`config.mk`:
```
export PLATFORM = ihp-sg13g2
export DESIGN_NAME = mdu_iter
export DESIGN_NICKNAME = d
export VERILOG_FILES = /design/src/rtl/mdu_pkg.sv /design/src/rtl/mdu_iter.sv
export SDC_FILE = /design/constraint.sdc
export NUM_CORES = 1
export LEC_CHECK = 0
export ABC_AREA = 1
export BUFFER_PORTS_ARGS = -buffer_cell sg13g2_buf_2
export CELL_PAD_IN_SITES_DETAIL_PLACEMENT = 0
export CELL_PAD_IN_SITES_GLOBAL_PLACEMENT = 1
export CORE_ASPECT_RATIO = 1.5
export CORE_MARGIN = 20
export CORE_UTILIZATION = 50
export DETAILED_ROUTE_END_ITERATION = 7
export GPL_TIMING_DRIVEN = 0
export HOLD_SLACK_MARGIN = 0.05
export PLACE_DENSITY_LB_ADDON = 0.12
export SLEW_MARGIN = 25
export SYNTH_ARGS = -nofsm -noshare
export SYNTH_HDL_FRONTEND = slang
export SYNTH_SLANG_ARGS = --single-unit
```
`constraint.sdc`:
```
create_clock -name clk -period 4.6 [get_ports clk]
set_input_delay 0 -clock clk [delete_from_list [all_inputs] [get_ports clk]]
set_output_delay 0 -clock clk [all_outputs]
set_load 0.01 [all_outputs]
```
`src/rtl/mdu_pkg.sv`:
```
// Shared encodings for the iterative multiply/divide unit: operation codes
// and the controller state encoding.
package mdu_pkg;

  typedef enum logic [1:0] {
    OP_MULTU = 2'b00,
    OP_MULT  = 2'b01,
    OP_DIVU  = 2'b10,
    OP_DIV   = 2'b11
  } mdu_op_t;

  typedef enum logic [1:0] {
    S_IDLE = 2'b00,
    S_CALC = 2'b01,
    S_FIX  = 2'b10,
    S_DONE = 2'b11
  } mdu_state_t;

endpackage

```
`src/rtl/mdu_iter.sv`:
```
// Iterative multiply/divide unit with architectural HI/LO registers.
// Works on magnitudes for WIDTH cycles, then applies sign correction in FIX.
module mdu_iter
  import mdu_pkg::*;
#(
  parameter int WIDTH = 32
) (
  input  logic             clk,
  input  logic             reset,
  input  logic             start,
  input  logic [1:0]       op,
  input  logic [WIDTH-1:0] a,
  input  logic [WIDTH-1:0] b,
  input  logic             hi_we,
  input  logic             lo_we,
  input  logic [WIDTH-1:0] wdata,
  output logic             busy,
  output logic             done,
  output logic             div_zero,
  output logic [WIDTH-1:0] hi,
  output logic [WIDTH-1:0] lo
);

  localparam int CNT_W = $clog2(WIDTH + 1);

  function automatic logic [WIDTH-1:0] cneg(input logic [WIDTH-1:0] x, input logic en);
    return en ? (~x + WIDTH'(1)) : x;
  endfunction

  mdu_state_t           state;
  mdu_op_t              op_q;
  logic [WIDTH-1:0]     a_raw;
  logic [WIDTH-1:0]     b_abs;
  logic                 neg_res;
  logic                 neg_rem;
  logic [CNT_W-1:0]     cnt;
  logic [2*WIDTH-1:0]   acc;

  logic                 in_signed;
  logic [WIDTH-1:0]     a_in_abs;
  logic [WIDTH-1:0]     b_in_abs;
  logic                 is_div;
  logic [WIDTH:0]       mul_sum;
  logic [WIDTH:0]       div_shift;
  logic [WIDTH:0]       div_trial;
  logic [2*WIDTH-1:0]   acc_next;
  logic [2*WIDTH-1:0]   prod_fix;
  logic [WIDTH-1:0]     quot_fix;
  logic [WIDTH-1:0]     rem_fix;

  // Operand magnitudes at launch; unsigned ops pass the raw value through.
  always_comb begin
    in_signed = op[0];
    a_in_abs  = cneg(a, in_signed & a[WIDTH-1]);
    b_in_abs  = cneg(b, in_signed & b[WIDTH-1]);
  end

  // One iteration: acc low half holds the multiplier bits (multiply) or the
  // dividend bits being shifted out while quotient bits shift in (divide).
  always_comb begin
    is_div    = (op_q == OP_DIVU) || (op_q == OP_DIV);
    mul_sum   = {1'b0, acc[2*WIDTH-1:WIDTH]} + (acc[0] ? {1'b0, b_abs} : '0);
    div_shift = {acc[2*WIDTH-1:WIDTH], acc[WIDTH-1]};
    div_trial = div_shift - {1'b0, b_abs};
    acc_next  = {mul_sum, acc[WIDTH-1:1]};
    if (is_div) begin
      if (!div_trial[WIDTH])
        acc_next = {div_trial[WIDTH-1:0], acc[WIDTH-2:0], 1'b1};
      else
        acc_next = {div_shift[WIDTH-1:0], acc[WIDTH-2:0], 1'b0};
    end
  end

  always_comb begin
    prod_fix = neg_res ? (~acc + (2*WIDTH)'(1)) : acc;
    quot_fix = cneg(acc[WIDTH-1:0], neg_res);
    rem_fix  = cneg(acc[2*WIDTH-1:WIDTH], neg_rem);
  end

  always_ff @(posedge clk) begin
    if (reset) begin
      state    <= S_IDLE;
      op_q     <= OP_MULTU;
      a_raw    <= '0;
      b_abs    <= '0;
      neg_res  <= 1'b0;
      neg_rem  <= 1'b0;
      cnt      <= '0;
      acc      <= '0;
      busy     <= 1'b0;
      done     <= 1'b0;
      div_zero <= 1'b0;
      hi       <= '0;
      lo       <= '0;
    end else begin
      done <= 1'b0;
      // MTHI/MTLO only land while no operation owns HI/LO.
      if (state == S_IDLE || state == S_DONE) begin
        if (hi_we) hi <= wdata;
        if (lo_we) lo <= wdata;
      end
      case (state)
        S_IDLE: begin
          if (start) begin
            op_q     <= mdu_op_t'(op);
            a_raw    <= a;
            b_abs    <= b_in_abs;
            neg_res  <= in_signed & (a[WIDTH-1] ^ b[WIDTH-1]);
            neg_rem  <= in_signed & a[WIDTH-1];
            acc      <= {{WIDTH{1'b0}}, a_in_abs};
            cnt      <= CNT_W'(WIDTH);
            div_zero <= 1'b0;
            busy     <= 1'b1;
            state    <= S_CALC;
          end
        end
        S_CALC: begin
          acc <= acc_next;
          cnt <= cnt - CNT_W'(1);
          if (cnt == CNT_W'(1)) state <= S_FIX;
        end
        S_FIX: begin
          if (is_div) begin
            if (b_abs == '0) begin
              hi       <= a_raw;
              lo       <= '1;
              div_zero <= 1'b1;
            end else begin
              hi <= rem_fix;
              lo <= quot_fix;
            end
          end else begin
            hi <= prod_fix[2*WIDTH-1:WIDTH];
            lo <= prod_fix[WIDTH-1:0];
          end
          busy  <= 1'b0;
          done  <= 1'b1;
          state <= S_DONE;
        end
        S_DONE: begin
          state <= S_IDLE;
        end
        default: state <= S_IDLE;
      endcase
    end
  end

endmodule

```
==> results of run 1 <==
## layer usage
layer	vias up	GRT usage, %	share of wire [%]
Metal4	37	4.52	16
Metal3	1293	20.0	36
Metal5	-	0	0.098
Metal2	9501	41.1	47
Metal1	9700	-	-
## metrics by stage
stage	total power [mW]	worst slack [ns]	instance area [sq um]	hold slack, ns
after global placement	4.35	0.417	33700	0.191
after global routing	6.44	-0.0104	37800	0.0627
final	6.21	0.279	37800	0.0841
after floorplan	3.83	1.64	32200	0.0995
after CTS	6.16	0.135	37800	0.0504
after detailed placement	4.50	0.164	34800	0.198
## synthesized netlist by cell type, drive strengths merged (14+ instances only)
| cell | instances | area [sq um] |
|---|---|---|
| nand2 | 427 | 3250 |
| a21oi | 412 | 3780 |
| inv | 254 | 1450 |
| o21ai | 251 | 2280 |
| nor2 | 224 | 1700 |
| buf | 210 | 1920 |
| dfrbpq | 206 | 10100 |
| nand3 | 174 | 1580 |
| xnor2 | 98 | 1420 |
| nand2b | 67 | 619 |
| nor3 | 49 | 524 |
| a22oi | 33 | 358 |
| nor2b | 33 | 303 |
| a221oi | 32 | 464 |
| nand3b | 21 | 267 |
| xor2 | 21 | 305 |
| nor4 | 14 | 163 |
## state kept, by name, indices dropped and copies added, names as in the netlist
signal    flops
lo           32
div_zero      1
done          1
op_q          1
hi           32
b_abs        32
neg_res       1
busy          1
cnt           6
acc          64
neg_rem       1
a_raw        32
state         2
## worst max-delay path by stage
| stage | to | depth (start not counted) |
|---|---|---|
| floorplan | hi[29] | 34 |
| global placement | hi[29] | 34 |
| detailed placement | hi[29] | 35 |
| CTS | hi[29] | 35 |
| global route | hi[29] | 36 |
| finish | hi[8] | 36 |
## cells in the final DEF (no fill, tap or decap), drive strengths merged, types with 67 or more instances in the layout
cell type	n
nand2b	67
dlygate4sd3	95
nand3	174
nor2	224
a21oi	412
inv	255
buf	555
nand2	427
o21ai	251
xnor2	98
dfrbpq	206
tiehi	206
## final cells by class
cell class              instances  share of cell area [%]
inverters                     254                    3.82
tie cells                     206                    3.95
clock inverters                 1                  0.0192
clock buffers                  33                    3.96
repair buffers                407                    10.9
plain buffers                 210                    5.08
flip-flops and latches        206                    26.7
multi-input cells            1877                    45.6
## repair_timing
action / CTS / global route
hold buffers: 95 / 0
hold endpoints to repair: 136 / 0
setup buffers: 0 / 1
endpoints found under the setup margin: 0 / 9
## worst reg2reg max path, delay by kind of cell, from the launching register on
family	cells	stage delay, ns
flops	1	0.21
simple gates	25	2.53
xor+xnor	1	0.09
compound gates	3	0.44
buf+inv	7	0.90
## power by group
group	internal (mW)	switching [mW]
Combinational	0.606	1.20
Sequential	2.71	0.0728
Clock	1.04	0.581
## kinds of logic after synthesis
| group | after synthesis |
|---|---|
| AO/OA/AOI/OAI | 739 |
| buffers and inverters | 464 |
| flip-flops | 206 |
| XOR/XNOR | 119 |
| AND/OR/NAND/NOR | 1019 |
| other | 1 |
==> out/results.txt, run 1 <==
HP Start: wdata[23]
First-pass GRT wire length: 144 mm
WHS Endpoint: lo[23]
Yosys reg bits: 206
Share of cells above drive strength 1: 11.2%
Dpl cells: 3061
PwrDens: 164 nW/um^2
Reg2Reg Setup Slack: 0.28 ns
Startpoint class of the critical path: flop
Xor and xnor area share after synthesis: 5.62%
Final GP Congestion: 0.607
Clk root buf: buf_16
Achievable Freq: 231 MHz
Remaining DRCs: 0
Hold Path Depth: 4
Initial DRC Count: 1747
Status: finished, final reports clean
Worst-path maximum fanout: 8
Leakage power: 1600 nW
DPL Wire Length: 85.0 mm
R2r endpoint: hi[8]
TritonCTS buffer count: 31
Mapped Area: 30700 sq um
Reg2Reg Launch Point: acc[0]
Combinational family with the most area after synthesis: simple AND/OR/NAND/NOR gates
Final setup violation count: 0
R2R cell count: 36
Num rows: 79
Post-CTS Resized: 0
Max VDD drop: 11500 uV
Clk sinks: 206
Routed WL per cell: 31.8 um
Initial Util: 50.9%
Critical Path AT: 4.45 ns
Min-delay worst type: in -> reg
Critical Path Start: acc[0]
Pins Over Slew Limit: 0
Routed wl Metal3: 37.1 mm
Initial antenna violation count: 1
Footprint of the multi-input gates: 17300 sq um
Largest net degree at the start of global routing: 11
Primary FF master, synth: dfrbpq_1
Relative slew slack: 78.2%
Synth warnings: 1
Minimum clock period: 4.32 ns
Crit path max-delay family: simple AND/OR/NAND/NOR gates
WL final: 102 mm
Crit end category: flop
Clock latency on the worst-skew pair: 0.26 ns
CP Class: reg -> reg
Skew final: 0.0101 ns
Final setup TNS: 0 ns
Diode count: 0
Area grow syn2layout: 23.2%
CTS tree: built
Filler cells: 3364
Count of final hold-check violations: 0
Cells after synthesis: 2548
Via count: 20531
Synth unique cells: 37
Final ANT Viol Nets: 0
End-of-flow core utilization: 62.7%
Sequential area share after synthesis: 32.8%
Die Y: 344 um
Mux share of post-synthesis cell area: 0%
Clock buffer depth: 3
Required time worst endpoint: 4.73 ns
Simple-gate share of the synthesized area: 27.7%
Slowest CP cell: nand3_1
CP max stage delay: 0.24 ns
Register area: 10100 sq um
Mean Syn Cell Area: 12.1 sq um
Routed length on Metal4: 16.3 mm
# IOs: 170
Tapcell count: 0
Chip width: 242 um
WP buf/inv: 7
H-tree depth: 2
Port bufs: 167
Vias in the first global route: 18647
Compound-Gate Fraction of Synth Area: 22.8%
Clk pin slew, worst setup/hold paths: 0.03 ns
Total congestion overflow: 0
Die area: 83300 sq um
Metal2 wire length: 48.2 mm
Max-fanout violation count: 0
Finished Layout Cells: 3194
CP most frequent cell: nor2_2
Tightest Pin Transition: 0.546 ns
Max-Cap Viols: 0
Core area: 60300 sq um
Tcrit/Tclk final: 93.9%
Fin nets: 3296
DRT Pass-1 Iters: 5
Via/cell ratio: 6.43
GRT Total Usage: 15.7%
Power figures use the tool's default switching activity.
==> run 2: changes to the inputs <==
BUFFER_PORTS_ARGS = -buffer_cell sg13g2_buf_4   (was -buffer_cell sg13g2_buf_2)
==> out/results.txt, run 2 (synthesis gave the netlist of run 1 again) <==
CP Class: reg -> reg
Final ANT Viol Nets: 0 (unchanged)
Clock latency on the worst-skew pair: 0.27 ns (about the same)
Initial antenna violation count: 1 (unchanged)
Min-delay worst type: in -> reg
Status: finished with violations
RSZ-0062 raised after global routing: no
Fin nets: 3297 (+0.030%)
Leakage power: 1570 nW (-1.7%)
DRT Pass-1 Iters: 5 (unchanged)
Share of cells above drive strength 1: 11.2% (about the same)
DPL Wire Length: 85.4 mm (+0.45%)
Num rows: 79 (unchanged)
PwrDens: 162 nW/um^2 (-1.6%)
Chip width: 242 um (unchanged)
Total congestion overflow: 0 (unchanged)
TritonCTS buffer count: 31 (unchanged)
Hold Path Depth: 5 (+1)
Flip-flop count of the largest register after layout: 64 (unchanged)
Achievable Freq: 235 MHz (+1.4%)
Initial Util: 50.9% (unchanged)
Pins Over Slew Limit: 0 (unchanged)
Dpl cells: 3062 (+0.033%)
R2R cell count: 36 (unchanged)
Tcrit/Tclk final: 92.6% (-1.3 points)
Port bufs: 167 (unchanged)
Max-fanout violation count: 1 (+1)
Footprint of the multi-input gates: 17300 sq um (unchanged)
Tightest Pin Transition: 0.521 ns (-0.0251 ns)
Final GP Congestion: 0.586 (-3.6%)
Clk sinks: 206 (unchanged)
Routed length on Metal4: 15.2 mm (-6.5%)
Via count: 20500 (-0.15%)
Vias in the first global route: 18868 (+1.2%)
Via/cell ratio: 6.42 (-0.18%)
WL final: 102 mm (+0.41%)
Worst-path maximum fanout: 8 (unchanged)
Routed wl Metal3: 37.2 mm (+0.27%)
Max VDD drop: 4260 uV (-63%)
GRT Total Usage: 15.9% (+0.17 points)
WP buf/inv: 7 (unchanged)
Clock buffer depth: 3 (unchanged)
Commonest non-fill, non-tap cells in the layout: a21oi_1 (404), nand2_1 (386), buf_1 (301)
Register area: 10100 sq um (unchanged)
Minimum clock period: 4.26 ns (-0.0590 ns)
Tapcell count: 0 (unchanged)
Diode count: 0 (unchanged)
Highest routed layer: Metal5
Remaining DRCs: 0 (unchanged)
Initial DRC Count: 1836 (+5.1%)
Die area: 83300 sq um (unchanged)
Relative slew slack: 79.2% (+1.0 points)
# IOs: 170 (unchanged)
Finished Layout Cells: 3195 (+0.031%)
Startpoint class of the critical path: flop
Final setup violation count: 0 (unchanged)
Required time worst endpoint: 4.73 ns (about the same)
Die Y: 344 um (unchanged)
Slowest CP cell: dfrbpq_1
Critical Path AT: 4.39 ns (-0.06 ns)
Core area: 60300 sq um (unchanged)
Largest net degree at the start of global routing: 11 (unchanged)
Crit end category: flop
Filler cells: 3293 (-2.1%)
CP max stage delay: 0.21 ns (-0.03 ns)
Crit. path cell count: 36 (unchanged)
Post-CTS Resized: 0 (unchanged)
Max-Cap Viols: 0 (unchanged)
Clk pin slew, worst setup/hold paths: 0.03 ns (about the same)
Area grow syn2layout: 26.2%
Crit path max-delay family: simple AND/OR/NAND/NOR gates
Clk root buf: buf_16
Routed WL per cell: 32.0 um (+0.38%)
Skew final: 0.0140 ns (+0.00384 ns)
Most flops, register: acc
Most common cell after layout, fill and taps aside: a21oi_1
Metal2 wire length: 49.6 mm (+2.8%)
Failing checks: max-fanout violations
First-pass GRT wire length: 146 mm (+1.2%)
H-tree depth: 2 (unchanged)
Count of final hold-check violations: 0 (unchanged)
CP most frequent cell: nor2_2
CTS tree: built
Final setup TNS: 0 ns (unchanged)
-- run 2: per-layer routing --
| metal | GRT usage [%] | up-vias |
|---|---|---|
| Metal1 | - | 9703 |
| Metal2 | 41.7 | 9546 |
| Metal3 | 20.3 | 1218 |
| Metal4 | 4.25 | 33 |
| Metal5 | 0 | - |
-- run 2: final cells by class --
type                            count  share of cell area (%)
Timing Repair Buffer              408                    13.0
Inverter                          254                    3.73
Clock buffer                       33                    3.86
Sequential cell                   206                    26.0
Clock inverter                      1                  0.0187
Buffer                            210                    4.95
Tie cell                          206                    3.86
Multi-Input combinational cell   1877                    44.5
-- run 2: worst min-delay path: stages --
cell and delay, ns:
buf_4 0.06, o21ai_1 0.06, buf_2 0.10, nand2_1 0.04, a21oi_1 0.05
-- run 2: path summary, 6_finish.rpt --
path / from / endpoint / slack [ns]
worst min register to register: a_raw[11] / a_raw[11] / 0.30
worst max-delay path: acc[0] / hi[8] / 0.34
worst max register to register: acc[0] / hi[8] / 0.34
worst min-delay path: hi_we / hi[31] / 0.11
-- run 2: where the power goes --
part / switching (mW) / internal (mW) / total (mW)
registers: 0.0764 / 2.71 / 2.78
clock network: 0.583 / 1.04 / 1.63
logic: 1.20 / 0.651 / 1.85
-- run 2: through the flow --
step	worst slack, ns	utilization, %	power (mW)	hold slack, ns	area, sq um
floorplan	1.64	-	3.83	0.0995	32200
global placement	0.432	57.4	4.40	0.188	34600
detailed placement	0.186	59.1	4.54	0.192	35700
CTS	0.160	64.2	6.21	0.0580	38800
global route	0.00817	64.3	6.50	0.0809	38800
finish	0.338	64.3	6.26	0.106	38800
-- run 2: timing repair --
item	CTS	global route
hold buffers	97	0
hold endpoints to repair	140	0
endpoints found under the setup margin	0	12
setup buffers	0	1
==> run 3: changes to the inputs <==
CORE_ASPECT_RATIO = not set   (was 1.5)
==> out/results.txt, run 3 (synthesis gave the netlist of run 1 again) <==
Status: finished, final reports clean
Clock latency on the worst-skew pair: 0.33 ns (+0.06 ns)
Skew final: 0.0213 ns (+0.00737 ns)
H-tree depth: 2 (unchanged)
Count of final hold-check violations: 0 (unchanged)
Crit. path cell count: 36 (unchanged)
HP Start: lo_we
Cell area after placement: 35700 sq um (about the same)
Final setup TNS: 0 ns (unchanged)
Leakage power: 1530 nW (-2.3%)
Max-Cap Viols: 0 (unchanged)
Dpl cells: 3064 (+0.065%)
CP max stage delay: 0.28 ns (+0.07 ns)
Tightest Pin Transition: 0.643 ns (+0.122 ns)
Tcrit/Tclk final: 92.5% (-0.11 points)
Required time worst endpoint: 4.78 ns (+0.05 ns)
PwrDens: 159 nW/um^2 (-1.8%)
GRT Total Usage: 15.4% (-0.44 points)
Slowest CP cell: o21ai_1
Port bufs: 167 (unchanged)
Final GP Congestion: 0.549 (-6.2%)
Die Y: 288 um (-16%)
Reg2Reg Setup Slack: 0.34 ns (about the same)
Most flops, register: acc
Startpoint class of the critical path: flop
Area grow syn2layout: 26.9%
Remaining DRCs: 0 (unchanged)
Crit end category: flop
Most common cell after layout, fill and taps aside: a21oi_1
Chip width: 288 um (+19%)
CP most frequent cell: nor2_2
CTS tree: built
Initial Util: 51.3% (+0.36 points)
Tapcell count: 0 (unchanged)
Via count: 19823 (-3.3%)
Largest net degree at the start of global routing: 9 (-2)
Clock buffer depth: 3 (unchanged)
Initial antenna violation count: 0 (-1)
RSZ-0062 raised after global routing: no
Via/cell ratio: 6.17 (-3.9%)
R2r endpoint: hi[28]
R2R cell count: 36 (unchanged)
Clk sinks: 206 (unchanged)
# IOs: 170 (unchanged)
Critical Path AT: 4.44 ns (+0.05 ns)
Crit path max-delay family: simple AND/OR/NAND/NOR gates
First-pass GRT wire length: 144 mm (-1.4%)
Flip-flop count of the largest register after layout: 64 (unchanged)
Core area: 59900 sq um (-0.71%)
Hold Path Depth: 6 (+1)
Worst-path maximum fanout: 8 (unchanged)
Final setup violation count: 0 (unchanged)
WP buf/inv: 7 (unchanged)
Minimum clock period: 4.26 ns (-0.00512 ns)
Max VDD drop: 3560 uV (-16%)
Initial DRC Count: 1427 (-22%)
Final ANT Viol Nets: 0 (unchanged)
Reg2Reg Launch Point: acc[0]
Clk root buf: buf_8
Pins Over Slew Limit: 0 (unchanged)
Achievable Freq: 235 MHz (+0.12%)
Min-delay worst type: in -> reg
TritonCTS buffer count: 31 (unchanged)
WL final: 98.9 mm (-3.1%)
Diode count: 0 (unchanged)
DPL Wire Length: 81.8 mm (-4.3%)
Max-fanout violation count: 0 (-1)
Finished Layout Cells: 3215 (+0.63%)
DRT Pass-1 Iters: 5 (unchanged)
Non-Filler Cell Area, Final: 39000 sq um (+0.54%)
Commonest non-fill, non-tap cells in the layout: a21oi_1 (404), nand2_1 (386), buf_1 (302)
Die area: 82900 sq um (-0.49%)
Relative slew slack: 74.4% (-4.9 points)
Filler cells: 3242 (-1.5%)
CP Class: reg -> reg
Fin nets: 3317 (+0.61%)
Routed WL per cell: 30.8 um (-3.7%)
Vias in the first global route: 19101 (+1.2%)
Num rows: 64 (-19%)
WHS Endpoint: lo[6]
Share of cells above drive strength 1: 11.1% (-0.070 points)
Clk pin slew, worst setup/hold paths: 0.03 ns (about the same)
Total congestion overflow: 0 (unchanged)
## run 3: changes by cell type in the layout (fill, tap and decap cells not counted), sizes merged
cell         delta
buf             +1
dlygate4sd3    +19
## run 3: power breakdown
part	internal, mW	switching, mW
registers	2.70	0.0754
clock network	0.960	0.582
logic	0.665	1.20
## run 3: worst max path at each step
stage	startpoint	endpoint	slack (ns)
floorplan	acc[0]	hi[29]	1.64
global placement	acc[0]	hi[29]	0.61
detailed placement	acc[0]	hi[28]	0.22
CTS	acc[0]	hi[28]	0.21
global route	acc[0]	hi[28]	0.05
finish	acc[0]	hi[28]	0.34
## run 3: worst reg2reg max path: cells and delay by family (launching register included)
| family | cells | stage delay, ns |
|---|---|---|
| AND/OR/NAND/NOR | 25 | 2.39 |
| buffers and inverters | 7 | 0.93 |
| flip-flops | 1 | 0.21 |
| XOR/XNOR | 1 | 0.09 |
| AO/OA/AOI/OAI | 3 | 0.50 |
## run 3: final cells by class
type                    count  area (sq um)  share of cell area (%)
repair buffers            428          5380                    13.8
clock inverters             1          7.26                  0.0186
plain buffers             210          1920                    4.93
tie cells                 206          1500                    3.83
multi-input cells        1877         17300                    44.3
flip-flops and latches    206         10100                    25.9
clock buffers              33          1390                    3.56
inverters                 254          1450                    3.71
## run 3: what timing repair did
action	4_1_cts	5_1_grt
hold buffers	116	0
setup buffers	0	1
setup endpoints to repair	0	8
gates resized for setup	0	0
hold endpoints to repair	166	0
## run 3: per-layer routing
metal | vias to the layer above | wire length, um | global-route usage, %
Metal5 | - | 1600 | 0.465
Metal2 | 9045 | 43400 | 33.9
Metal4 | 104 | 6620 | 0.891
Metal1 | 9719 | - | -
Metal3 | 955 | 47300 | 27.1
## run 3: stage by stage
stage	setup slack, ns	total power [mW]	hold WS [ns]	util, %
final	0.343	6.19	0.206	65.1
after detailed placement	0.224	4.53	0.167	59.6
after global placement	0.605	4.39	0.193	57.8
after CTS	0.212	6.12	0.174	65.0
after global routing	0.0543	6.41	0.196	65.1
after floorplan	1.64	3.83	0.0995	-
